Note: the PDK is modified. The flow below ran on ASAP7 with modified .lib files, in which the cells' delays, pin capacitances and power were randomly rescaled. The results are therefore not those of the original ASAP7. The other PDK files (.lef, .gds, wire RC) are unchanged.

**src/rtl/dct1d_param_if.sv**
```systemverilog
// Bundle of job-control and RAM-bus signals for dct1d_param.
// The master side is the requester plus the RAM and drives the job inputs and read data.
// The slave side is the transform engine.
interface dct1d_param_if #(
    parameter int DW = 16,
    parameter int AW = 6
);
    logic          en;
    logic          mode;
    logic [AW-1:0] rstart;
    logic [AW-1:0] wstart;
    logic [AW-1:0] stride;
    logic [DW-1:0] q;
    logic          rdy;
    logic          done;
    logic [AW-1:0] addr;
    logic          wren;
    logic [DW-1:0] data;

    modport master (
        output en, mode, rstart, wstart, stride, q,
        input  rdy, done, addr, wren, data
    );

    modport slave (
        input  en, mode, rstart, wstart, stride, q,
        output rdy, done, addr, wren, data
    );
endinterface

```
**src/rtl/dct1d_param.sv**
```systemverilog
// dct1d_param: 8-point approximate forward DCT (or plain copy) between two RAM regions.
// The job reads eight strided words, passes them through three butterfly stages and
// writes eight strided results.
// All arithmetic is done at DW+1 bits, then either wrapped or saturated back to DW bits.
module dct1d_param #(
    parameter int DW     = 16,
    parameter int AW     = 6,
    parameter int RD_LAT = 1,
    parameter int SAT    = 0
) (
    input logic          clk,
    input logic          reset_n,
    dct1d_param_if.slave bus
);

    typedef enum logic [2:0] {
        IDLE  = 3'd0,
        READ  = 3'd1,
        S1    = 3'd2,
        S2    = 3'd3,
        S3    = 3'd4,
        WRITE = 3'd5,
        DONE  = 3'd6
    } state_t;

    localparam logic signed [DW:0] MAXV = {2'b00, {(DW-1){1'b1}}};
    localparam logic signed [DW:0] MINV = {2'b11, {(DW-1){1'b0}}};

    state_t        state_q, state_d;
    logic [3:0]    cnt_q, cnt_d;
    logic [AW-1:0] addr_q, addr_d;
    logic          wren_q, wren_d;
    logic [DW-1:0] data_q, data_d;
    logic          done_q, done_d;
    logic          mode_q, mode_d;
    logic [AW-1:0] wstart_q, wstart_d;
    logic [AW-1:0] stride_q, stride_d;
    logic [DW-1:0] v_q [8];
    logic [DW-1:0] v_d [8];
    logic [2:0]    cap_idx;
    logic [2:0]    wr_idx;

    // Bring a DW+1 bit intermediate back to DW bits, wrapping or clipping.
    function automatic logic [DW-1:0] f_fit(input logic signed [DW:0] v);
        logic [DW-1:0] r;
        r = v[DW-1:0];
        if (SAT != 0) begin
            if (v > MAXV) begin
                r = MAXV[DW-1:0];
            end else if (v < MINV) begin
                r = MINV[DW-1:0];
            end
        end
        return r;
    endfunction

    function automatic logic [DW-1:0] f_add(input logic [DW-1:0] a, input logic [DW-1:0] b);
        logic signed [DW:0] s;
        s = $signed({a[DW-1], a}) + $signed({b[DW-1], b});
        return f_fit(s);
    endfunction

    function automatic logic [DW-1:0] f_sub(input logic [DW-1:0] a, input logic [DW-1:0] b);
        logic signed [DW:0] s;
        s = $signed({a[DW-1], a}) - $signed({b[DW-1], b});
        return f_fit(s);
    endfunction

    // Negating the most-negative word needs the extra bit so saturation can clip it.
    function automatic logic [DW-1:0] f_neg(input logic [DW-1:0] a);
        logic signed [DW:0] s;
        s = -$signed({a[DW-1], a});
        return f_fit(s);
    endfunction

    // Next-state and datapath: sequencing, address stepping, capture and butterflies.
    always_comb begin
        state_d  = state_q;
        cnt_d    = cnt_q;
        addr_d   = addr_q;
        wren_d   = 1'b0;
        data_d   = '0;
        done_d   = 1'b0;
        mode_d   = mode_q;
        wstart_d = wstart_q;
        stride_d = stride_q;
        for (int i = 0; i < 8; i++) begin
            v_d[i] = v_q[i];
        end
        cap_idx = 3'(cnt_q - 4'(RD_LAT));
        wr_idx  = cnt_q[2:0] + 3'd1;

        case (state_q)
            IDLE: begin
                if (bus.en) begin
                    mode_d   = bus.mode;
                    wstart_d = bus.wstart;
                    stride_d = bus.stride;
                    addr_d   = bus.rstart;
                    cnt_d    = 4'd0;
                    state_d  = READ;
                end
            end

            READ: begin
                if (cnt_q < 4'd7) begin
                    addr_d = addr_q + stride_q;
                end
                if (cnt_q >= 4'(RD_LAT)) begin
                    v_d[cap_idx] = bus.q;
                end
                if (cnt_q == 4'(7 + RD_LAT)) begin
                    cnt_d   = 4'd0;
                    state_d = S1;
                end else begin
                    cnt_d = cnt_q + 4'd1;
                end
            end

            S1: begin
                if (!mode_q) begin
                    v_d[0] = f_add(v_q[0], v_q[7]);
                    v_d[1] = f_add(v_q[1], v_q[6]);
                    v_d[2] = f_add(v_q[2], v_q[5]);
                    v_d[3] = f_add(v_q[3], v_q[4]);
                    v_d[4] = f_sub(v_q[4], v_q[3]);
                    v_d[5] = f_sub(v_q[5], v_q[2]);
                    v_d[6] = f_sub(v_q[6], v_q[1]);
                    v_d[7] = f_sub(v_q[7], v_q[0]);
                end
                state_d = S2;
            end

            S2: begin
                if (!mode_q) begin
                    v_d[0] = f_add(v_q[0], v_q[3]);
                    v_d[1] = f_add(v_q[1], v_q[2]);
                    v_d[2] = f_sub(v_q[2], v_q[1]);
                    v_d[3] = f_sub(v_q[3], v_q[0]);
                end
                state_d = S3;
            end

            S3: begin
                if (!mode_q) begin
                    v_d[0] = f_add(v_q[0], v_q[1]);
                    v_d[1] = f_neg(f_add(v_q[6], v_q[7]));
                    v_d[2] = f_neg(v_q[3]);
                    v_d[3] = v_q[5];
                    v_d[4] = f_sub(v_q[0], v_q[1]);
                    v_d[5] = f_sub(v_q[6], v_q[7]);
                    v_d[6] = v_q[2];
                    v_d[7] = v_q[4];
                end
                // The first write word is registered here so wren/data line up with addr=wstart.
                wren_d  = 1'b1;
                data_d  = v_d[0];
                addr_d  = wstart_q;
                cnt_d   = 4'd0;
                state_d = WRITE;
            end

            WRITE: begin
                if (cnt_q < 4'd7) begin
                    wren_d = 1'b1;
                    data_d = v_q[wr_idx];
                    addr_d = addr_q + stride_q;
                    cnt_d  = cnt_q + 4'd1;
                end else begin
                    done_d  = 1'b1;
                    cnt_d   = 4'd0;
                    state_d = DONE;
                end
            end

            DONE: begin
                state_d = IDLE;
            end

            default: begin
                state_d = IDLE;
            end
        endcase
    end

    // State register; reset aborts any job immediately and clears every register.
    always_ff @(posedge clk or negedge reset_n) begin
        if (!reset_n) begin
            state_q  <= IDLE;
            cnt_q    <= '0;
            addr_q   <= '0;
            wren_q   <= 1'b0;
            data_q   <= '0;
            done_q   <= 1'b0;
            mode_q   <= 1'b0;
            wstart_q <= '0;
            stride_q <= '0;
            for (int i = 0; i < 8; i++) begin
                v_q[i] <= '0;
            end
        end else begin
            state_q  <= state_d;
            cnt_q    <= cnt_d;
            addr_q   <= addr_d;
            wren_q   <= wren_d;
            data_q   <= data_d;
            done_q   <= done_d;
            mode_q   <= mode_d;
            wstart_q <= wstart_d;
            stride_q <= stride_d;
            for (int i = 0; i < 8; i++) begin
                v_q[i] <= v_d[i];
            end
        end
    end

    assign bus.rdy  = (state_q == IDLE);
    assign bus.done = done_q;
    assign bus.addr = addr_q;
    assign bus.wren = wren_q;
    assign bus.data = data_q;

endmodule
```
**src/flat_wrapper.sv**
```systemverilog
// flat-port wrapper written by rule: the top's interface ports become plain ports
module dct1d_param_flat 
#(
    parameter int DW     = 16,
    parameter int AW     = 6,
    parameter int RD_LAT = 1,
    parameter int SAT    = 0
)
  (clk, reset_n, bus_en, bus_mode, bus_rstart, bus_wstart, bus_stride, bus_q, bus_rdy, bus_done, bus_addr, bus_wren, bus_data);
  dct1d_param_if #(.DW(DW), .AW(AW)) bus_i ();
  input logic clk;
  input logic reset_n;
  input wire logic [$bits(bus_i.en)-1:0] bus_en;
  input wire logic [$bits(bus_i.mode)-1:0] bus_mode;
  input wire logic [$bits(bus_i.rstart)-1:0] bus_rstart;
  input wire logic [$bits(bus_i.wstart)-1:0] bus_wstart;
  input wire logic [$bits(bus_i.stride)-1:0] bus_stride;
  input wire logic [$bits(bus_i.q)-1:0] bus_q;
  output wire logic [$bits(bus_i.rdy)-1:0] bus_rdy;
  output wire logic [$bits(bus_i.done)-1:0] bus_done;
  output wire logic [$bits(bus_i.addr)-1:0] bus_addr;
  output wire logic [$bits(bus_i.wren)-1:0] bus_wren;
  output wire logic [$bits(bus_i.data)-1:0] bus_data;
  assign bus_i.en = bus_en;
  assign bus_i.mode = bus_mode;
  assign bus_i.rstart = bus_rstart;
  assign bus_i.wstart = bus_wstart;
  assign bus_i.stride = bus_stride;
  assign bus_i.q = bus_q;
  assign bus_rdy = bus_i.rdy;
  assign bus_done = bus_i.done;
  assign bus_addr = bus_i.addr;
  assign bus_wren = bus_i.wren;
  assign bus_data = bus_i.data;
  dct1d_param #(.DW(DW), .AW(AW), .RD_LAT(RD_LAT), .SAT(SAT)) u_core (.clk(clk), .reset_n(reset_n), .bus(bus_i));
endmodule
```
**config.mk**
```make
export PLATFORM = asap7
export DESIGN_NAME = dct1d_param_flat
export DESIGN_NICKNAME = d
export VERILOG_FILES = /design/src/rtl/dct1d_param_if.sv /design/src/rtl/dct1d_param.sv /design/src/flat_wrapper.sv
export SDC_FILE = /design/constraint.sdc
export NUM_CORES = 1
export LEC_CHECK = 0
export BC_NLDM_LIB_FILES = /design/modified/asap7sc7p5t_AO_RVT_FF_nldm_211120.lib /design/modified/asap7sc7p5t_INVBUF_RVT_FF_nldm_220122.lib /design/modified/asap7sc7p5t_OA_RVT_FF_nldm_211120.lib /design/modified/asap7sc7p5t_SIMPLE_RVT_FF_nldm_211120.lib /design/modified/asap7sc7p5t_SEQ_RVT_FF_nldm_220123.lib
export BUFFER_PORTS_ARGS = -buffer_cell BUFx2_ASAP7_75t_R
export CAP_MARGIN = 20
export CORE_UTILIZATION = 40
export CORNER = BC
export CTS_CLUSTER_DIAMETER = 8
export DETAILED_ROUTE_END_ITERATION = 12
export PLACE_DENSITY_LB_ADDON = 0.15
export SYNTH_ARGS = -nofsm -noshare
export SYNTH_HDL_FRONTEND = slang
export SYNTH_SLANG_ARGS = --single-unit
```
**constraint.sdc**
```tcl
# times in ps, capacitances in fF
create_clock -name clk -period 730 [get_ports clk]
set_input_delay 36.5 -clock clk [delete_from_list [all_inputs] [get_ports clk]]
set_output_delay 36.5 -clock clk [all_outputs]
set_load 5 [all_outputs]
```
**asap7_excerpts/config.mk**
```make
# Excerpt of asap7/config.mk
# A value set with ?= is a default, which the design's own settings replace.
export DONT_USE_CELLS          = *x1p*_ASAP7* *xp*_ASAP7*
export DONT_USE_CELLS          += SDF* ICG*
export PLACE_DENSITY ?= 0.60
export MIN_ROUTING_LAYER       ?= M2
export MIN_CLK_ROUTING_LAYER   ?= M4
export MAX_ROUTING_LAYER       ?= M7
```
**asap7_excerpts/tech.lef**
```lef
# Excerpt of asap7/lef/asap7_tech_1x_201209.lef
LAYER M1
  TYPE ROUTING ;
  DIRECTION VERTICAL ;
  PITCH 0.036 ;
  WIDTH 0.018 ;
END M1
LAYER M2
  TYPE ROUTING ;
  DIRECTION HORIZONTAL ;
  WIDTH 0.018 ;
  PITCH 0.045 0.036 ;
END M2
LAYER M3
  TYPE ROUTING ;
  DIRECTION VERTICAL ;
  PITCH 0.036 ;
  WIDTH 0.018 ;
END M3
LAYER M4
  TYPE ROUTING ;
  DIRECTION HORIZONTAL ;
  PITCH 0.048 ;
  WIDTH 0.024 ;
END M4
LAYER M5
  TYPE ROUTING ;
  DIRECTION VERTICAL ;
  PITCH 0.048 ;
  WIDTH 0.024 ;
END M5
LAYER M6
  TYPE ROUTING ;
  DIRECTION HORIZONTAL ;
  PITCH 0.064 ;
  WIDTH 0.032 ;
END M6
LAYER M7
  TYPE ROUTING ;
  DIRECTION VERTICAL ;
  PITCH 0.064 ;
  WIDTH 0.032 ;
  TYPE ROUTING ;
  DIRECTION VERTICAL ;
END M7
# Excerpt of asap7/lef/asap7sc7p5t_28_R_1x_220121a.lef
SITE asap7sc7p5t
  CLASS CORE ;
  SIZE 0.054 BY 0.270 ;
END asap7sc7p5t
```
**asap7_excerpts/setRC.tcl**
```tcl
# Excerpt of asap7/setRC.tcl
# Resistance in kohm and capacitance in fF, per um of wire. Final timing uses extracted values instead.
set_layer_rc -layer M2 -resistance 4.62311E-02 -capacitance 1.84542E-01
set_layer_rc -layer M3 -resistance 3.63251E-02 -capacitance 1.53955E-01
set_layer_rc -layer M4 -resistance 2.03083E-02 -capacitance 1.89434E-01
set_layer_rc -layer M5 -resistance 1.93005E-02 -capacitance 1.71593E-01
set_layer_rc -layer M6 -resistance 1.18619E-02 -capacitance 1.76146E-01
set_layer_rc -layer M7 -resistance 1.25311E-02 -capacitance 1.47030E-01
set_wire_rc -signal -resistance 3.23151E-02 -capacitance 1.73323E-01
set_wire_rc -clock -resistance 5.13971E-02 -capacitance 1.44549E-01
```
**asap7_excerpts/modified/cells.lib**
```liberty
/* modified .lib: these are not the original PDK's values */
/* An excerpt, not the whole library; the values are the modified ones that the flow read. Cells:
   for some kinds of gate, the type with the most total area after synthesis (run 1). Some cells of
   the worst setup path after synthesis (run 1) are included. Some of that path's arcs have their
   delay table, with only the index points near the path's slews and loads. Of an arc's conditions,
   only those that set its delay on the path are kept. The other tables are samples, cut to their
   first index points. Units and nominal conditions, the same in each file, are given once.
   Everything else is left out. */
/* /design/modified/asap7sc7p5t_AO_RVT_FF_nldm_211120.lib (modified) */
library (asap7sc7p5t_AO_RVT_FF_nldm_211120) {
  delay_model : table_lookup;
  capacitive_load_unit (1,ff);
  leakage_power_unit : "1pW";
  time_unit : "1ps";
  voltage_unit : "1V";
  nom_voltage : 0.77;
  lu_table_template (delay_template_7x7_x1) {
    variable_1 : input_net_transition;
    variable_2 : total_output_net_capacitance;
  }
  cell (AO21x1_ASAP7_75t_R) {
    area : 0.08748;
    leakage_power () {
      value : 59.871;
    }
    pin (Y) {
      direction : output;
      function : "(A1 * A2) + (B)";
      timing () {
        related_pin : "B";
        timing_sense : positive_unate;
        timing_type : combinational;
        when : "(!A1 * A2)";
        cell_fall (delay_template_7x7_x1) {
          index_1 ("40, 80");
          index_2 ("0.72, 1.44");
          values ( \
            "29.1237, 32.2391", \
            "35.6742, 38.9387" \
          );
        }
      }
    }
    pin (A1) {
      direction : input;
      capacitance : 0.651008;
      rise_capacitance : 0.651008;
      fall_capacitance : 0.642177;
    }
    pin (A2) {
      direction : input;
      capacitance : 0.665882;
      rise_capacitance : 0.665882;
      fall_capacitance : 0.665701;
    }
    pin (B) {
      direction : input;
      capacitance : 0.666186;
      rise_capacitance : 0.658159;
      fall_capacitance : 0.666186;
    }
  }
}
/* /design/modified/asap7sc7p5t_INVBUF_RVT_FF_nldm_220122.lib (modified) */
library (asap7sc7p5t_INVBUF_RVT_FF_nldm_211120) {
  lu_table_template (delay_template_7x7_x1) {
    variable_1 : input_net_transition;
    variable_2 : total_output_net_capacitance;
  }
  cell (BUFx2_ASAP7_75t_R) {
    area : 0.0729;
    leakage_power () {
      value : 100.895;
    }
    pin (Y) {
      direction : output;
      function : "A";
      timing () {
        related_pin : "A";
        timing_sense : positive_unate;
        timing_type : combinational;
        cell_rise (delay_template_7x7_x1) {
          index_1 ("5, 10, 20");
          index_2 ("1.44, 2.88");
          values ( \
            "16.9396, 19.9925", \
            "18.975, 22.0201", \
            "22.5822, 25.6083" \
          );
        }
      }
    }
    pin (A) {
      direction : input;
      capacitance : 0.721303;
      rise_capacitance : 0.721303;
      fall_capacitance : 0.720883;
    }
  }
  cell (INVx1_ASAP7_75t_R) {
    area : 0.04374;
    leakage_power () {
      value : 28.3761;
    }
    pin (Y) {
      direction : output;
      function : "!A";
      timing () {
        related_pin : "A";
        timing_sense : negative_unate;
        timing_type : combinational;
        cell_rise (delay_template_7x7_x1) {
          index_1 ("10, 20, 40, 80, 160");
          index_2 ("2.88, 5.76, 11.52");
          values ( \
            "23.6658, 37.9531, 66.3067", \
            "30.2197, 44.5145, 72.778", \
            "40.3085, 57.5442, 86.2557", \
            "54.2587, 77.4622, 112.224", \
            "73.4304, 105.091, 151.522" \
          );
        }
      }
    }
    pin (A) {
      direction : input;
      capacitance : 0.752088;
      rise_capacitance : 0.752046;
      fall_capacitance : 0.752088;
    }
  }
}
/* /design/modified/asap7sc7p5t_OA_RVT_FF_nldm_211120.lib (modified) */
library (asap7sc7p5t_OA_RVT_FF_nldm_211120) {
  lu_table_template (delay_template_7x7_x1) {
    variable_1 : input_net_transition;
    variable_2 : total_output_net_capacitance;
  }
  cell (OA21x2_ASAP7_75t_R) {
    area : 0.10206;
    leakage_power () {
      value : 120.761;
    }
    pin (Y) {
      direction : output;
      function : "(A1 * B) + (A2 * B)";
    }
    pin (A1) {
      direction : input;
      capacitance : 0.667826;
      rise_capacitance : 0.65893;
      fall_capacitance : 0.667826;
    }
    pin (A2) {
      direction : input;
      capacitance : 0.700369;
      rise_capacitance : 0.700369;
      fall_capacitance : 0.700295;
    }
    pin (B) {
      direction : input;
      capacitance : 0.687227;
      rise_capacitance : 0.687227;
      fall_capacitance : 0.679592;
    }
  }
  cell (OAI22x1_ASAP7_75t_R) {
    area : 0.1458;
    pin (Y) {
      direction : output;
      function : "(!A1 * !A2) + (!B1 * !B2)";
      timing () {
        related_pin : "A2";
        timing_sense : negative_unate;
        timing_type : combinational;
        when : "(!A1 * B1 * !B2)";
        cell_rise (delay_template_7x7_x1) {
          index_1 ("10, 20, 40");
          index_2 ("0.72, 1.44");
          values ( \
            "17.2971, 21.1403", \
            "21.6454, 26.5906", \
            "27.7934, 34.2077" \
          );
        }
      }
    }
    pin (A1) {
      direction : input;
      capacitance : 1.29345;
      rise_capacitance : 1.27579;
      fall_capacitance : 1.29345;
    }
    pin (A2) {
      direction : input;
      capacitance : 1.44201;
      rise_capacitance : 1.44201;
      fall_capacitance : 1.44097;
    }
    pin (B1) {
      direction : input;
      capacitance : 1.19274;
      rise_capacitance : 1.19125;
      fall_capacitance : 1.19274;
    }
    pin (B2) {
      direction : input;
      capacitance : 1.3492;
      rise_capacitance : 1.3492;
      fall_capacitance : 1.33143;
    }
  }
}
/* /design/modified/asap7sc7p5t_SIMPLE_RVT_FF_nldm_211120.lib (modified) */
library (asap7sc7p5t_SIMPLE_RVT_FF_nldm_250407) {
  lu_table_template (delay_template_7x7) {
    variable_1 : input_net_transition;
    variable_2 : total_output_net_capacitance;
  }
  power_lut_template (power_template_7x7) {
    variable_1 : input_transition_time;
    variable_2 : total_output_net_capacitance;
  }
  cell (AND2x2_ASAP7_75t_R) {
    area : 0.08748;
    cell_leakage_power : 107.84;
    leakage_power () {
      value : 107.84;
    }
    pin (Y) {
      direction : output;
      function : "(A * B)";
      timing () {
        related_pin : "A";
        timing_sense : positive_unate;
        timing_type : combinational;
        cell_rise (delay_template_7x7) {
          index_1 ("5, 10");
          index_2 ("1.44, 2.88");
          values ( \
            "15.9792, 18.7153", \
            "17.0457, 19.7792" \
          );
        }
      }
    }
    pin (A) {
      direction : input;
      capacitance : 0.508974;
      rise_capacitance : 0.508974;
      fall_capacitance : 0.498812;
    }
    pin (B) {
      direction : input;
      capacitance : 0.51931;
      rise_capacitance : 0.518525;
      fall_capacitance : 0.51931;
    }
  }
  cell (FAx1_ASAP7_75t_R) {
    area : 0.20412;
    pin (CON) {
      direction : output;
      function : "(!A * !B) + (!A * !CI) + (!B * !CI)";
      timing () {
        related_pin : "B";
        timing_sense : negative_unate;
        timing_type : combinational;
        when : "(A * !CI)";
        cell_fall (delay_template_7x7) {
          index_1 ("80, 160");
          index_2 ("0.72, 1.44");
          values ( \
            "26.6347, 32.0054", \
            "33.428, 40.3042" \
          );
        }
      }
    }
    pin (SN) {
      direction : output;
      function : "(A * B * !CI) + (A * !B * CI) + (!A * B * CI) + (!A * !B * !CI)";
    }
    pin (A) {
      direction : input;
      capacitance : 2.59497;
      rise_capacitance : 2.59497;
      fall_capacitance : 2.59258;
    }
    pin (B) {
      direction : input;
      capacitance : 2.84731;
      rise_capacitance : 2.84316;
      fall_capacitance : 2.84731;
    }
    pin (CI) {
      direction : input;
      capacitance : 2.09714;
      rise_capacitance : 2.09428;
      fall_capacitance : 2.09714;
    }
  }
  cell (MAJx2_ASAP7_75t_R) {
    area : 0.13122;
    cell_leakage_power : 115.173;
    leakage_power () {
      value : 115.173;
    }
    pin (Y) {
      direction : output;
      function : "(A * B) + (A * C) + (B * C)";
    }
    pin (A) {
      direction : input;
      capacitance : 0.838313;
      rise_capacitance : 0.838313;
      fall_capacitance : 0.837924;
    }
    pin (B) {
      direction : input;
      capacitance : 1.58839;
      rise_capacitance : 1.57436;
      fall_capacitance : 1.58839;
    }
    pin (C) {
      direction : input;
      capacitance : 1.36787;
      rise_capacitance : 1.36463;
      fall_capacitance : 1.36787;
    }
  }
  cell (NAND2x1_ASAP7_75t_R) {
    area : 0.08748;
    cell_leakage_power : 46.0044;
    leakage_power () {
      value : 46.0044;
    }
    pin (Y) {
      direction : output;
      function : "(!A) + (!B)";
      timing () {
        related_pin : "A";
        timing_sense : negative_unate;
        timing_type : combinational;
        cell_rise (delay_template_7x7) {
          index_1 ("5, 10, 20");
          index_2 ("0.72, 1.44");
          values ( \
            "8.14269, 10.2451", \
            "9.86368, 11.9786", \
            "12.909, 15.4254" \
          );
        }
      }
      internal_power () {
        related_pin : "B";
        rise_power (power_template_7x7) {
          index_1 ("5, 10");
          index_2 ("0.72, 1.44");
          values ( \
            "0.233093, 0.254846", \
            "0.212594, 0.231467" \
          );
        }
      }
    }
    pin (A) {
      direction : input;
      capacitance : 1.26241;
      rise_capacitance : 1.26241;
      fall_capacitance : 1.22301;
    }
    pin (B) {
      direction : input;
      capacitance : 1.26424;
      rise_capacitance : 1.26236;
      fall_capacitance : 1.26424;
    }
  }
  cell (NOR2x1_ASAP7_75t_R) {
    area : 0.08748;
    cell_leakage_power : 42.2031;
    leakage_power () {
      value : 42.2031;
    }
    pin (Y) {
      direction : output;
      function : "(!A * !B)";
      timing () {
        related_pin : "A";
        timing_sense : negative_unate;
        timing_type : combinational;
        cell_rise (delay_template_7x7) {
          index_1 ("5, 10, 20");
          index_2 ("0.72, 1.44, 2.88");
          values ( \
            "8.16867, 10.443, 14.8912", \
            "9.63594, 11.9828, 16.4533", \
            "11.5263, 14.3244, 19.2918" \
          );
        }
      }
    }
    pin (A) {
      direction : input;
      capacitance : 1.38359;
      rise_capacitance : 1.33699;
      fall_capacitance : 1.38359;
    }
    pin (B) {
      direction : input;
      capacitance : 1.40232;
      rise_capacitance : 1.40232;
      fall_capacitance : 1.39983;
    }
  }
  cell (OR3x1_ASAP7_75t_R) {
    area : 0.08748;
    cell_leakage_power : 45.1402;
    leakage_power () {
      value : 45.1402;
    }
    pin (Y) {
      direction : output;
      function : "(A) + (B) + (C)";
      timing () {
        related_pin : "B";
        timing_sense : positive_unate;
        timing_type : combinational;
        cell_fall (delay_template_7x7) {
          index_1 ("10, 20");
          index_2 ("0.72, 1.44");
          values ( \
            "32.6424, 36.7605", \
            "36.1844, 40.2991" \
          );
        }
      }
    }
    pin (A) {
      direction : input;
      capacitance : 0.810582;
      rise_capacitance : 0.810582;
      fall_capacitance : 0.809059;
    }
    pin (B) {
      direction : input;
      capacitance : 0.760352;
      rise_capacitance : 0.74581;
      fall_capacitance : 0.760352;
    }
    pin (C) {
      direction : input;
      capacitance : 0.801372;
      rise_capacitance : 0.785122;
      fall_capacitance : 0.801372;
    }
  }
  cell (TIEHIx1_ASAP7_75t_R) {
    area : 0.04374;
    cell_leakage_power : 0.968628;
    leakage_power () {
      value : 0.968628;
    }
    pin (H) {
      direction : output;
      function : "1";
    }
  }
  cell (XNOR2x2_ASAP7_75t_R) {
    area : 0.16038;
    cell_leakage_power : 121.948;
    leakage_power () {
      value : 121.948;
    }
    pin (Y) {
      direction : output;
      function : "(A * B) + (!A * !B)";
      timing () {
        related_pin : "B";
        timing_sense : positive_unate;
        timing_type : combinational;
        when : "A";
        cell_fall (delay_template_7x7) {
          index_1 ("10, 20, 40");
          index_2 ("1.44, 2.88, 5.76");
          values ( \
            "21.7844, 24.6417, 29.3604", \
            "24.1563, 26.9979, 31.7312", \
            "28.1228, 31.066, 35.87" \
          );
        }
      }
      internal_power () {
        related_pin : "B";
        rise_power (power_template_7x7) {
          index_1 ("5, 10, 20");
          index_2 ("1.44, 2.88");
          values ( \
            "1.39657, 1.41861", \
            "1.38323, 1.40395", \
            "1.37514, 1.39628" \
          );
        }
      }
    }
    pin (A) {
      direction : input;
      capacitance : 1.12553;
      rise_capacitance : 1.11886;
      fall_capacitance : 1.12553;
    }
    pin (B) {
      direction : input;
      capacitance : 1.05491;
      rise_capacitance : 1.05491;
      fall_capacitance : 0.954946;
    }
  }
}
/* /design/modified/asap7sc7p5t_SEQ_RVT_FF_nldm_220123.lib (modified) */
library (asap7sc7p5t_SEQ_RVT_FF_nldm_220123) {
  lu_table_template (delay_template_7x7) {
    variable_1 : input_net_transition;
    variable_2 : total_output_net_capacitance;
  }
  power_lut_template (passive_power_template_7x1) {
    variable_1 : input_transition_time;
  }
  cell (DFFASRHQNx1_ASAP7_75t_R) {
    area : 0.37908;
    leakage_power () {
      value : 112.496;
    }
    pin (QN) {
      direction : output;
      function : "IQN";
      timing () {
        related_pin : "CLK";
        timing_sense : non_unate;
        timing_type : rising_edge;
        cell_fall (delay_template_7x7) {
          index_1 ("5, 10");
          index_2 ("5.76, 11.52");
          values ( \
            "61.465, 78.399", \
            "63.1381, 80.0715" \
          );
        }
      }
    }
    pin (CLK) {
      direction : input;
      capacitance : 0.508184;
      rise_capacitance : 0.508184;
      fall_capacitance : 0.507988;
      internal_power () {
        when : "(!D * !RESETN * !SETN * !QN)";
        rise_power (passive_power_template_7x1) {
          index_1 ("5, 10, 20");
          values ( \
            "0.438195, 0.431855, 0.425713" \
          );
        }
      }
    }
    pin (D) {
      direction : input;
      capacitance : 0.629663;
      rise_capacitance : 0.629663;
      fall_capacitance : 0.626716;
    }
    pin (RESETN) {
      direction : input;
      capacitance : 0.810938;
      rise_capacitance : 0.810938;
      fall_capacitance : 0.808306;
    }
    pin (SETN) {
      direction : input;
      capacitance : 1.1761;
      rise_capacitance : 1.17373;
      fall_capacitance : 1.1761;
    }
    ff (IQN,IQNN) {
      clear : "!SETN";
      clocked_on : "CLK";
      next_state : "!D";
      preset : "!RESETN";
    }
  }
}
```
(results with the modified .lib)
### Cells and area after synthesis (run 1), for the excerpt's cell types

Cells by type:

| library cell | number | area (µm²) |
|---|---|---|
| DFFASRHQNx1 | 172 | 65.202 |
| XNOR2x2 | 229 | 36.727 |
| NAND2x1 | 231 | 20.208 |
| AO21x1 | 213 | 18.633 |
| OA21x2 | 155 | 15.819 |
| BUFx2 | 215 | 15.674 |
| MAJx2 | 113 | 14.828 |
| AND2x2 | 139 | 12.160 |
| INVx1 | 184 | 8.048 |
| OR3x1 | 91 | 7.961 |
| NOR2x1 | 73 | 6.386 |
| FAx1 | 25 | 5.103 |
| OAI22x1 | 14 | 2.041 |
| TIEHIx1 | 1 | 0.044 |
| other types (36) | 837 | 105.413 |
| all cells | 2692 | 334.246 |

### Slew, load and delay along the worst setup path after synthesis (run 1)

Ideal clock, no wire load.

| start of the path | value |
|---|---|
| path kind | register to register |
| clock arrival at the launching flip-flop | 0.0 ps |

Arc by arc:

| library cell | arc | transitions | slew at the input (ps) | output load (fF) | cell delay (ps) | output arrival (ps) |
|---|---|---|---|---|---|---|
| DFFASRHQNx1 | CLK to QN | rise to fall | 0.0 | 9.88 | 71.9 | 71.9 |
| INVx1 | A to Y | fall to rise | 64.6 | 5.53 | 68.1 | 140.0 |
| FAx1 | B to CON | rise to fall | 87.3 | 0.75 | 27.5 | 167.5 |
| INVx1 | A to Y | fall to rise | 33.9 | 3.46 | 40.5 | 208.0 |
| FAx1 | CI to CON | rise to fall | 52.6 | 1.62 | 27.1 | 235.2 |
| AO21x1 | B to Y | fall to fall | 40.2 | 1.05 | 30.6 | 265.8 |
| AO221x1 | B1 to Y | fall to fall | 12.9 | 2.12 | 34.7 | 300.5 |
| OA211x2 | B to Y | fall to fall | 21.8 | 2.14 | 63.0 | 363.6 |
| OR4x1 | C to Y | fall to fall | 25.4 | 1.04 | 48.0 | 411.5 |
| OA211x2 | C to Y | fall to fall | 20.3 | 1.88 | 64.3 | 475.8 |
| OA211x2 | A1 to Y | fall to fall | 24.2 | 0.76 | 48.9 | 524.7 |
| OR3x1 | B to Y | fall to fall | 19.3 | 0.95 | 37.3 | 562.0 |
| XNOR2x2 | B to Y | fall to fall | 15.8 | 2.00 | 24.3 | 586.2 |
| OA21x2 | A2 to Y | fall to fall | 12.0 | 1.44 | 36.8 | 623.1 |
| OAI22x1 | A2 to Y | fall to rise | 16.9 | 0.63 | 19.7 | 642.8 |

| end of the path | value |
|---|---|
| arrival | 642.8 ps |
| data required time | 708.7 ps |
| path slack | 65.9 ps |

(results with the modified .lib)
==> results.py, run 1 <==
metrics = {
    "cells_and_area": {
        "area_delta_synth_final_pct": 5.83,
        "nets": 2896,
        "drive_gt1_share_pct": 42.4,
        "antennaDiodeCount": 0,
    },
    "sta": {
        "drv_slew": 0,
        "setup_viol": 0,
        "fin_skew_ps": 11.3,
        "max-slew-margin-rel_pct": 22.2,
        "finalHoldViolations": 0,
        "fmax_mhz": 1480,
        "tns_ps": 0,
        "finalCritPeriodShare_pct": 92.6,
        "rsz0062_at_grt": "no",
        "worst_pin_slew_ps": 249,
        "layout_min_cycle_time_ps": 676,
    },
    "setup_path": {
        "cp-end-kind": "register",
        "critPathRequiredTime_ps": 804,
        "worstSetupStartpointType": "register",
        "cp.arrival_ps": 750,
        "path_max_fanout": 22,
        "criticalPathCategory": "reg2reg",
    },
    "cts": {
        "cts_tree": "done",
        "clock_path_buffers": 2,
        "cts-root-buf": "BUFx8",
        "h-tree-depth": 4,
        "clkLatencyLatePin_ps": 100,
        "postCtsSetupRepairBufs": 0,
        "cts_buffers": 17,
        "clkSinkCount": 172,
        "clk_pin_slew_ps": 20,
    },
    "detailed_routing": {
        "drt_pass1_iterations": 6,
        "viasPerCell": 9.35,
        "vias": 29073,
        "wl_m2_mm": 4.05,
        "wl_per_cell_microns": 3.75,
        "ant_nets": 0,
        "wl_m4_mm": 1.11,
        "wl_mm": 11.7,
        "drc": 0,
        "wl_m3_mm": 6.02,
        "drt_iter0_markers": 940,
    },
    "yosys": {
        "ys_seq_area_share_pct": 19.5,
        "synth-main-ff-cell": "DFFASRHQNx1",
        "synth_cells": 2692,
        "synth_warnings": 1,
        "syn_area_sq_um": 334,
        "synth-seq-cells": 172,
        "synthArstFlopShare_pct": 100,
        "avgSynthCellArea_sq_um": 0.124,
        "ys_types": 50,
    },
    "grt": {
        "grt_first_pass_wirelength_mm": 16.1,
        "grt_max_degree": 89,
        "grt_pass1_vias": 24392,
        "grt.total_usage_pct": 14.2,
        "grt_overflow": 0,
    },
    "status": {
        "status": "finished, final reports clean",
    },
    "placed_design": {
        "place.gp.congestion": 0.641,
        "dp_hpwl_mm": 8.61,
        "io_buffer_count": 62,
    },
    "floorplanning": {
        "row_count": 106,
        "initial_utilization_pct": 40.5,
        "ios": 63,
        "die_h_microns": 30.9,
        "die_w_microns": 30.9,
        "core_area_sq_um": 825,
        "dieArea_sq_um": 955,
    },
    "hold_path": {
        "hold_class": "in2reg",
    },
    "job": {
        "max_cap_violations": 0,
    },
}
[worst paths after layout]
kind,start,end,slack (ps),depth (start not counted)
max reg2reg,u_core.state_q[1],u_core.v_q[110],54,11
min in group asynchronous,reset_n,u_core.v_q[73],10,4
max,u_core.state_q[1],u_core.v_q[110],54,11
min reg2reg,u_core.v_q[15],u_core.v_q[15],68,1
min,bus_q[6],u_core.v_q[102],6,4
max in group asynchronous,reset_n,u_core.v_q[113],653,4
[final cells by class]
| type | count | area (sq um) |
|---|---|---|
| Clock buffer | 20 | 5.61 |
| Clock inverter | 11 | 1.21 |
| Fill cell | 4247 | 472 |
| Inverter | 192 | 8.57 |
| Multi-Input combinational cell | 2105 | 244 |
| Sequential cell | 172 | 65.2 |
| Tap cell | 266 | 7.76 |
| Tie cell | 172 | 7.52 |
| Timing Repair Buffer | 173 | 13.9 |
[per-layer routing]
metal / vias up / share of wire [%] / GRT usage [%]
M7: - / 0 / 0
M1: 9682 / - / -
M6: 0 / 0 / 0
M3: 2312 / 52 / 30.7
M2: 16794 / 35 / 30.8
M4: 285 / 9.5 / 2.75
M5: 0 / 4.1 / 4.32
[critical path, stage by stage (launching register included)]
cell         delay, ps
DFFASRHQNx1         85
OR2x6               69
OA21x2              60
OA33x2              67
AO221x1             35
AO21x2              36
OA211x2             72
OA31x2              47
OA211x2             58
OA211x2             54
OR3x1               40
AOI22x1             16
[placed cells by master, fill, tap and decap left out, drive strengths merged, types with 14 or more instances in the layout]
cell,instances
AO21,214
OR4,14
AND2,139
BUF,193
AND4,18
AO32,44
MAJ,113
FA,25
OAI21,55
AOI21,37
AO22,33
OA211,124
XOR2,80
TIEHI,172
AO221,64
NAND2,231
OA21,155
INV,202
AOI22,22
AO222,33
OAI22,14
DFFASRHQN,172
OR3,91
XNOR2,229
OR2,61
NOR2,73
AND3,134
[through the flow]
stage	std cells	instance area, sq um	worst slack (ps)	hold WS [ps]	util, %
after floorplan	2863	342	65.9	18.1	-
after global placement	3020	342	77.3	59.8	41.5
after detailed placement	3020	342	72.9	60.0	41.5
after CTS	3110	354	65.9	0.00778	42.9
after global routing	3111	354	41.9	2.94	42.9
final	3111	354	53.9	6.49	42.9
[state kept, by name, summed over array words and instances (netlist names)]
name,count
u_core.cnt_q,4
u_core.mode_q,1
u_core.state_q,3
u_core.v_q,128
u_core.bus.data,16
u_core.bus.wren,1
u_core.stride_q,6
u_core.bus.addr,6
u_core.bus.done,1
u_core.wstart_q,6
[Yosys cell counts (6+ instances only)]
cell         number  area, sq um
OR3x1            91         7.96
FAx1             25         5.10
OAI22x1          14         2.04
OA22x2           12         1.75
INVx2             6        0.350
AO22x1           33         4.33
OR4x1            14         1.43
AO211x2           6         1.40
OA211x2         124         14.5
OA31x2           10         2.19
OA33x2            6        0.875
OR2x2            60         5.25
NOR2x1           73         6.39
DFFASRHQNx1     172         65.2
AND5x1           10         1.17
AO21x1          213         18.6
AO221x1          64         9.33
INVx1           184         8.05
AND3x1          134         11.7
AO32x1           44         5.13
AO222x2          33         5.77
BUFx2           215         15.7
NAND3x1          11         1.76
AND2x2          139         12.2
AOI21x1          37         4.32
OA21x2          155         15.8
XOR2x2           80         12.8
XNOR2x2         229         36.7
AOI22x1          22         3.21
OA222x2           7         1.22
AOI221x1         10         2.04
OAI21x1          55         6.42
AO31x2            9         2.10
AND4x1           18         1.84
MAJx2           113         14.8
NAND2x1         231         20.2
NOR3x1            8         1.28
[cell families (layout without fill, tap and decap cells)]
group,Yosys count,after routing,synth area share (%)
simple gates,794,794,21.5
buf+inv,414,396,7.49
fa+ha+maj,138,138,5.96
other cells,1,172,0.0131
xor+xnor,309,309,14.8
compound gates,864,864,30.7
flops,172,172,19.5
[repair_timing]
item | in CTS | in global routing
hold buffers | 59 | 1
endpoints found under the setup margin | 0 | 0
endpoints found under the hold margin | 94 | 1
Power of run 1 is not shown: default switching activity piles up to over one toggle a cycle in this logic, so the estimate is an artifact.
==> inputs of run 2 (changes only) <==
clock period = 615 ps   (was 730 ps; I/O delays follow)
(results with the modified .lib)
==> run 2 against run 1 <==
Effect of this change:
- flip-flop and latch count unchanged
- critical path type unchanged
- fmax up 10%
- global-route usage increased by 0.084 points
- non-clock buffer count up 87
- sequential share of layout area down 0.41 points
- cell area rose by 2.3%
==> results.py, run 2 (synthesis results as in run 1) <==
metrics = {
    "setup_path": {
        "crit_chain": "INVx2 -> AND2x4 -> FAx1 -> INVx2 -> FAx1 -> AO21x1 -> AO221x2 -> OA211x2 -> OR4x1 -> OA211x2 -> OA211x2 -> OR3x1 -> XNOR2x2 -> OA21x2 -> OAI22x1",
        "critPathRequiredTime_ps": 687,
        "criticalPathCategory": "reg2reg",
        "rrSetupSlack_ps": 1,
        "crit_slowest_cell": "OA211x2",
        "path_max_fanout": 3,
        "cp-end-kind": "register",
        "worstSetupStartpointType": "register",
        "cp.arrival_ps": 686,
        "crit_top_cell": "OA211x2",
        "slowest_delay_ps": 69,
    },
    "sta": {
        "rsz0062_at_grt": "yes",
        "fin_skew_ps": 10.3,
        "setup_slack_ps": 0.985,
        "drv_slew": 0,
        "finalCritPeriodShare_pct": 99.8,
        "setup_viol": 0,
        "max-slew-margin-rel_pct": 5.17,
        "worst_pin_slew_ps": 303,
        "layout_min_cycle_time_ps": 614,
        "fmax_mhz": 1630,
        "finalHoldViolations": 0,
    },
    "cells_and_area": {
        "fin_area_sq_um": 362,
        "utilization_pct": 43.8,
        "layout_commonest_cell": "NAND2x1",
        "nets": 2983,
        "area_delta_synth_final_pct": 8.24,
        "regMostFlops": "u_core.v_q",
        "largest_reg_flops": 128,
        "most-common-layout-cells": "231 x NAND2x1, 229 x XNOR2x2, 211 x AO21x1",
        "antennaDiodeCount": 0,
        "drive_gt1_share_pct": 44.4,
    },
    "cts": {
        "cts_buffers": 17,
        "clkLatencyLatePin_ps": 98,
        "clkSinkCount": 172,
        "cts-root-buf": "BUFx8",
        "clock_path_buffers": 2,
        "clk_pin_slew_ps": 18,
        "cts_tree": "done",
        "h-tree-depth": 4,
    },
    "detailed_routing": {
        "ant_nets": 0,
        "drt_iter0_markers": 859,
        "vias": 29381,
        "wl_mm": 11.7,
        "wl_per_cell_microns": 3.66,
        "viasPerCell": 9.18,
        "drc": 0,
        "drt_pass1_iterations": 4,
    },
    "floorplanning": {
        "die_w_microns": 30.9,
        "core_area_sq_um": 825,
        "initial_utilization_pct": 40.5,
        "ios": 63,
        "dieArea_sq_um": 955,
        "die_h_microns": 30.9,
        "row_count": 106,
    },
    "placed_design": {
        "place.gp.congestion": 0.635,
        "pre_cts_ws_ps": -5.71,
        "io_buffer_count": 62,
        "dp_hpwl_mm": 8.69,
        "placed_area_sq_um": 349,
    },
    "grt": {
        "grt_pass1_vias": 24689,
        "grt_first_pass_wirelength_mm": 16.3,
        "grt_overflow": 0,
        "grt_max_degree": 89,
        "grt.total_usage_pct": 14.3,
    },
    "hold_path": {
        "hold_class": "in2async",
    },
    "status": {
        "status": "finished, final reports clean",
    },
    "job": {
        "max_cap_violations": 0,
    },
}
run 2: cell type report:
cell class	count	area (sq um)
Tap cell	266	7.76
Sequential cell	172	65.2
Tie cell	172	7.52
Fill cell	4268	463
Multi-Input combinational cell	2105	244
Inverter	192	8.63
Clock buffer	17	5.31
Timing Repair Buffer	260	21.3
Clock inverter	15	1.90
run 2: path summary, 6_finish.rpt:
check                                startpoint           endpoint  depth (start not counted)
worst max-delay path            u_core.v_q[112]     u_core.v_q[15]                         15
worst min-delay path                    reset_n     u_core.v_q[60]                          4
worst max register to register  u_core.v_q[112]     u_core.v_q[15]                         15
worst min register to register   u_core.v_q[15]     u_core.v_q[15]                          1
max in group asynchronous               reset_n  u_core.state_q[0]                          4
min in group clk                       bus_q[3]     u_core.v_q[99]                          4
run 2: critical path, delay by kind of cell, from the launching register on:
family	cells	cell delay (ps)
AOI/OAI and AO/OA	7	315
xor gates and xnor gates	1	24
adders and majority gates	2	39
buffers and inverters	2	49
DFF	1	52
and+or+nand+nor	3	109
run 2: repair_timing:
action / CTS / global route
setup endpoints to repair: 1 / 4
pin swaps: 8 / 8
endpoints found under the hold margin: 80 / 0
resized for setup: 2 / 3
hold buffers: 77 / 0
setup buffers: 2 / 2
run 2: stage by stage:
step / hold WS, ps / TNS, ps / cells
final: 3.74 / 0 / 3199
after global routing: 5.64 / -16.4 / 3199
after CTS: 1.49 / -9.54 / 3197
after detailed placement: 46.4 / -5.71 / 3086
after global placement: 49.7 / -4.87 / 3086
after floorplan: 12.3 / -3.77 / 2863
run 2: layer usage:
layer	up-vias	GRT usage (%)	wire length [microns]
M7	-	0	0
M6	0	0	0
M5	0	4.52	514
M4	263	2.84	1030
M3	2164	31.0	6080
M2	17099	30.7	4100
M1	9855	-	-
Power of run 2 is left out for the same reason.
==> inputs of run 3 (changes only) <==
CORE_ASPECT_RATIO = 1.4   (was default)
CORE_MARGIN = 2   (was default)
SETUP_SLACK_MARGIN = 30.0   (was default)
(results with the modified .lib)
==> run 3 against run 2 <==
Effect of this change:
- cell area up 0.12%
- hold slack better by 5.5 ps
- worst setup slack better by 0.41 ps
==> results.py, run 3 (synthesis results as in run 1) <==
metrics = {
    "cells_and_area": {
        "regArea_sq_um": 65.2,
        "most-common-layout-cells": "231 x NAND2x1, 229 x XNOR2x2, 210 x AO21x1",
        "antennaDiodeCount": 0,
        "regMostFlops": "u_core.v_q",
        "nets": 3000,
        "multi_input_area_sq_um": 244,
        "fillCellCount": 4373,
        "area_delta_synth_final_pct": 8.37,
        "layout_commonest_cell": "NAND2x1",
        "largest_reg_flops": 128,
        "drive_gt1_share_pct": 44.8,
        "utilization_pct": 43.7,
    },
    "sta": {
        "max-slew-margin-rel_pct": 20.9,
        "setup_viol": 0,
        "drv_slew": 0,
        "fmax_mhz": 1630,
        "rsz0062_at_grt": "yes",
        "fin_skew_ps": 12.9,
        "worst_pin_slew_ps": 253,
        "finalCritPeriodShare_pct": 99.8,
        "finalHoldViolations": 0,
        "layout_min_cycle_time_ps": 614,
    },
    "cts": {
        "cts-root-buf": "BUFx8",
        "clkSinkCount": 172,
        "clk_pin_slew_ps": 17,
        "h-tree-depth": 4,
        "cts_buffers": 17,
        "clkLatencyLatePin_ps": 102,
        "cts_tree": "done",
        "clock_path_buffers": 2,
    },
    "placed_design": {
        "dp_hpwl_mm": 9.45,
        "place.gp.congestion": 0.656,
        "io_buffer_count": 62,
    },
    "grt": {
        "grt_overflow": 0,
        "grt_first_pass_wirelength_mm": 16.7,
        "grt_pass1_vias": 25021,
        "grt.total_usage_pct": 13.0,
        "grt_max_degree": 89,
    },
    "detailed_routing": {
        "wl_m3_mm": 6.70,
        "vias": 29051,
        "drt_iter0_markers": 858,
        "ant_nets": 0,
        "drt_pass1_iterations": 4,
        "wl_m2_mm": 3.55,
        "viasPerCell": 9.07,
        "wl_mm": 12.2,
        "drc": 0,
        "highest_layer": "M7",
        "wl_per_cell_microns": 3.81,
        "wl_m4_microns": 982,
    },
    "hold_path": {
        "min-delay-start": "bus_q[5]",
        "hold_class": "in2reg",
    },
    "setup_path": {
        "crit_top_cell": "OA211x2",
        "worstSetupStartpointType": "register",
        "path_max_fanout": 3,
        "crit_chain": "INVx2 -> AND2x4 -> FAx1 -> INVx2 -> FAx1 -> AO21x1 -> AO221x2 -> OA211x2 -> OR4x1 -> OA211x2 -> OA211x2 -> OR3x1 -> XNOR2x2 -> OA21x2 -> OAI22x1",
        "startpoint": "u_core.v_q[112]",
        "critPathRequiredTime_ps": 692,
        "rr_startpoint": "u_core.v_q[112]",
        "cp.arrival_ps": 691,
        "slowest_delay_ps": 70,
        "rrSetupSlack_ps": 1,
        "cp-end-kind": "register",
        "crit_slowest_cell": "OA211x2",
        "criticalPathCategory": "reg2reg",
    },
    "floorplanning": {
        "initial_utilization_pct": 40.3,
        "ios": 63,
        "dieArea_sq_mm": 0.00109,
        "row_count": 126,
        "core_area_sq_um": 829,
        "die_w_microns": 28.4,
        "die_h_microns": 38.2,
    },
    "job": {
        "max_cap_violations": 0,
    },
    "status": {
        "status": "finished, final reports clean",
    },
}
-- run 3: changes by cell type in the layout (fill, tap and decap cells not counted), moves of 2 or more --
| cell | before | now |
|---|---|---|
| BUFx2 | 138 | 144 |
| BUFx3 | 111 | 124 |
| CKINVDCx5p33 | 2 | 0 |
| INVx2 | 9 | 13 |
| INVx5 | 4 | 1 |
| INVx6 | 2 | 0 |
| NOR2x1 | 73 | 71 |
| NOR2x2 | 0 | 2 |
-- run 3: repair_timing --
action	in CTS	in global routing
gates resized for setup	5	6
setup buffers	9	2
endpoints found under the setup margin	7	13
hold endpoints to repair	100	0
hold buffers	80	0
pin swaps	13	11
-- run 3: layout make-up --
cell class                 count  area share [%]
multi-input combinational   2105            67.4
sequential                   172            18.0
timing repair buffer         277            6.30
inverter                     192            2.38
tie                          172            2.08
tap                          252            2.03
clock buffer                  21            1.56
clock inverter                11           0.225
-- run 3: final timing paths --
| kind | end | depth (start not counted) |
|---|---|---|
| setup / recovery | u_core.v_q[15] | 15 |
| hold / removal | u_core.v_q[85] | 4 |
| setup reg to reg | u_core.v_q[15] | 15 |
| hold reg to reg | u_core.v_q[15] | 1 |
| max in group asynchronous | u_core.v_q[50] | 5 |
| min in group asynchronous | u_core.bus.data[15] | 5 |
-- run 3: critical path: cells and delay by family (launching register included) --
family | cells | cell delay, ps
AO/OA/AOI/OAI | 7 | 311
AND/OR/NAND/NOR | 3 | 111
flip-flops | 1 | 52
buffers and inverters | 2 | 48
adder cells (fa/ha/maj) | 2 | 41
XOR/XNOR | 1 | 25
-- run 3: stage by stage --
| stage | worst slack (ps) | cells | TNS, ps | area [sq um] | hold WS (ps) |
|---|---|---|---|---|---|
| floorplan | -3.77 | 2863 | -3.77 | 342 | 12.3 |
| global placement | -1.67 | 3079 | -1.67 | 349 | 45.3 |
| detailed placement | -0.545 | 3079 | -0.545 | 349 | 45.5 |
| CTS | 0.803 | 3200 | 0 | 362 | 1.04 |
| global route | -6.64 | 3202 | -6.64 | 362 | 5.36 |
| finish | 1.40 | 3202 | 0 | 362 | 9.20 |
-- run 3: routing by layer --
| metal | GRT usage (%) | vias to the layer above |
|---|---|---|
| M3 | 30.2 | 2178 |
| M1 | - | 9892 |
| M6 | 0 | 8 |
| M5 | 6.60 | 8 |
| M4 | 2.47 | 383 |
| M2 | 23.2 | 16582 |
| M7 | 0.217 | - |
Power of run 3 is left out for the same reason.
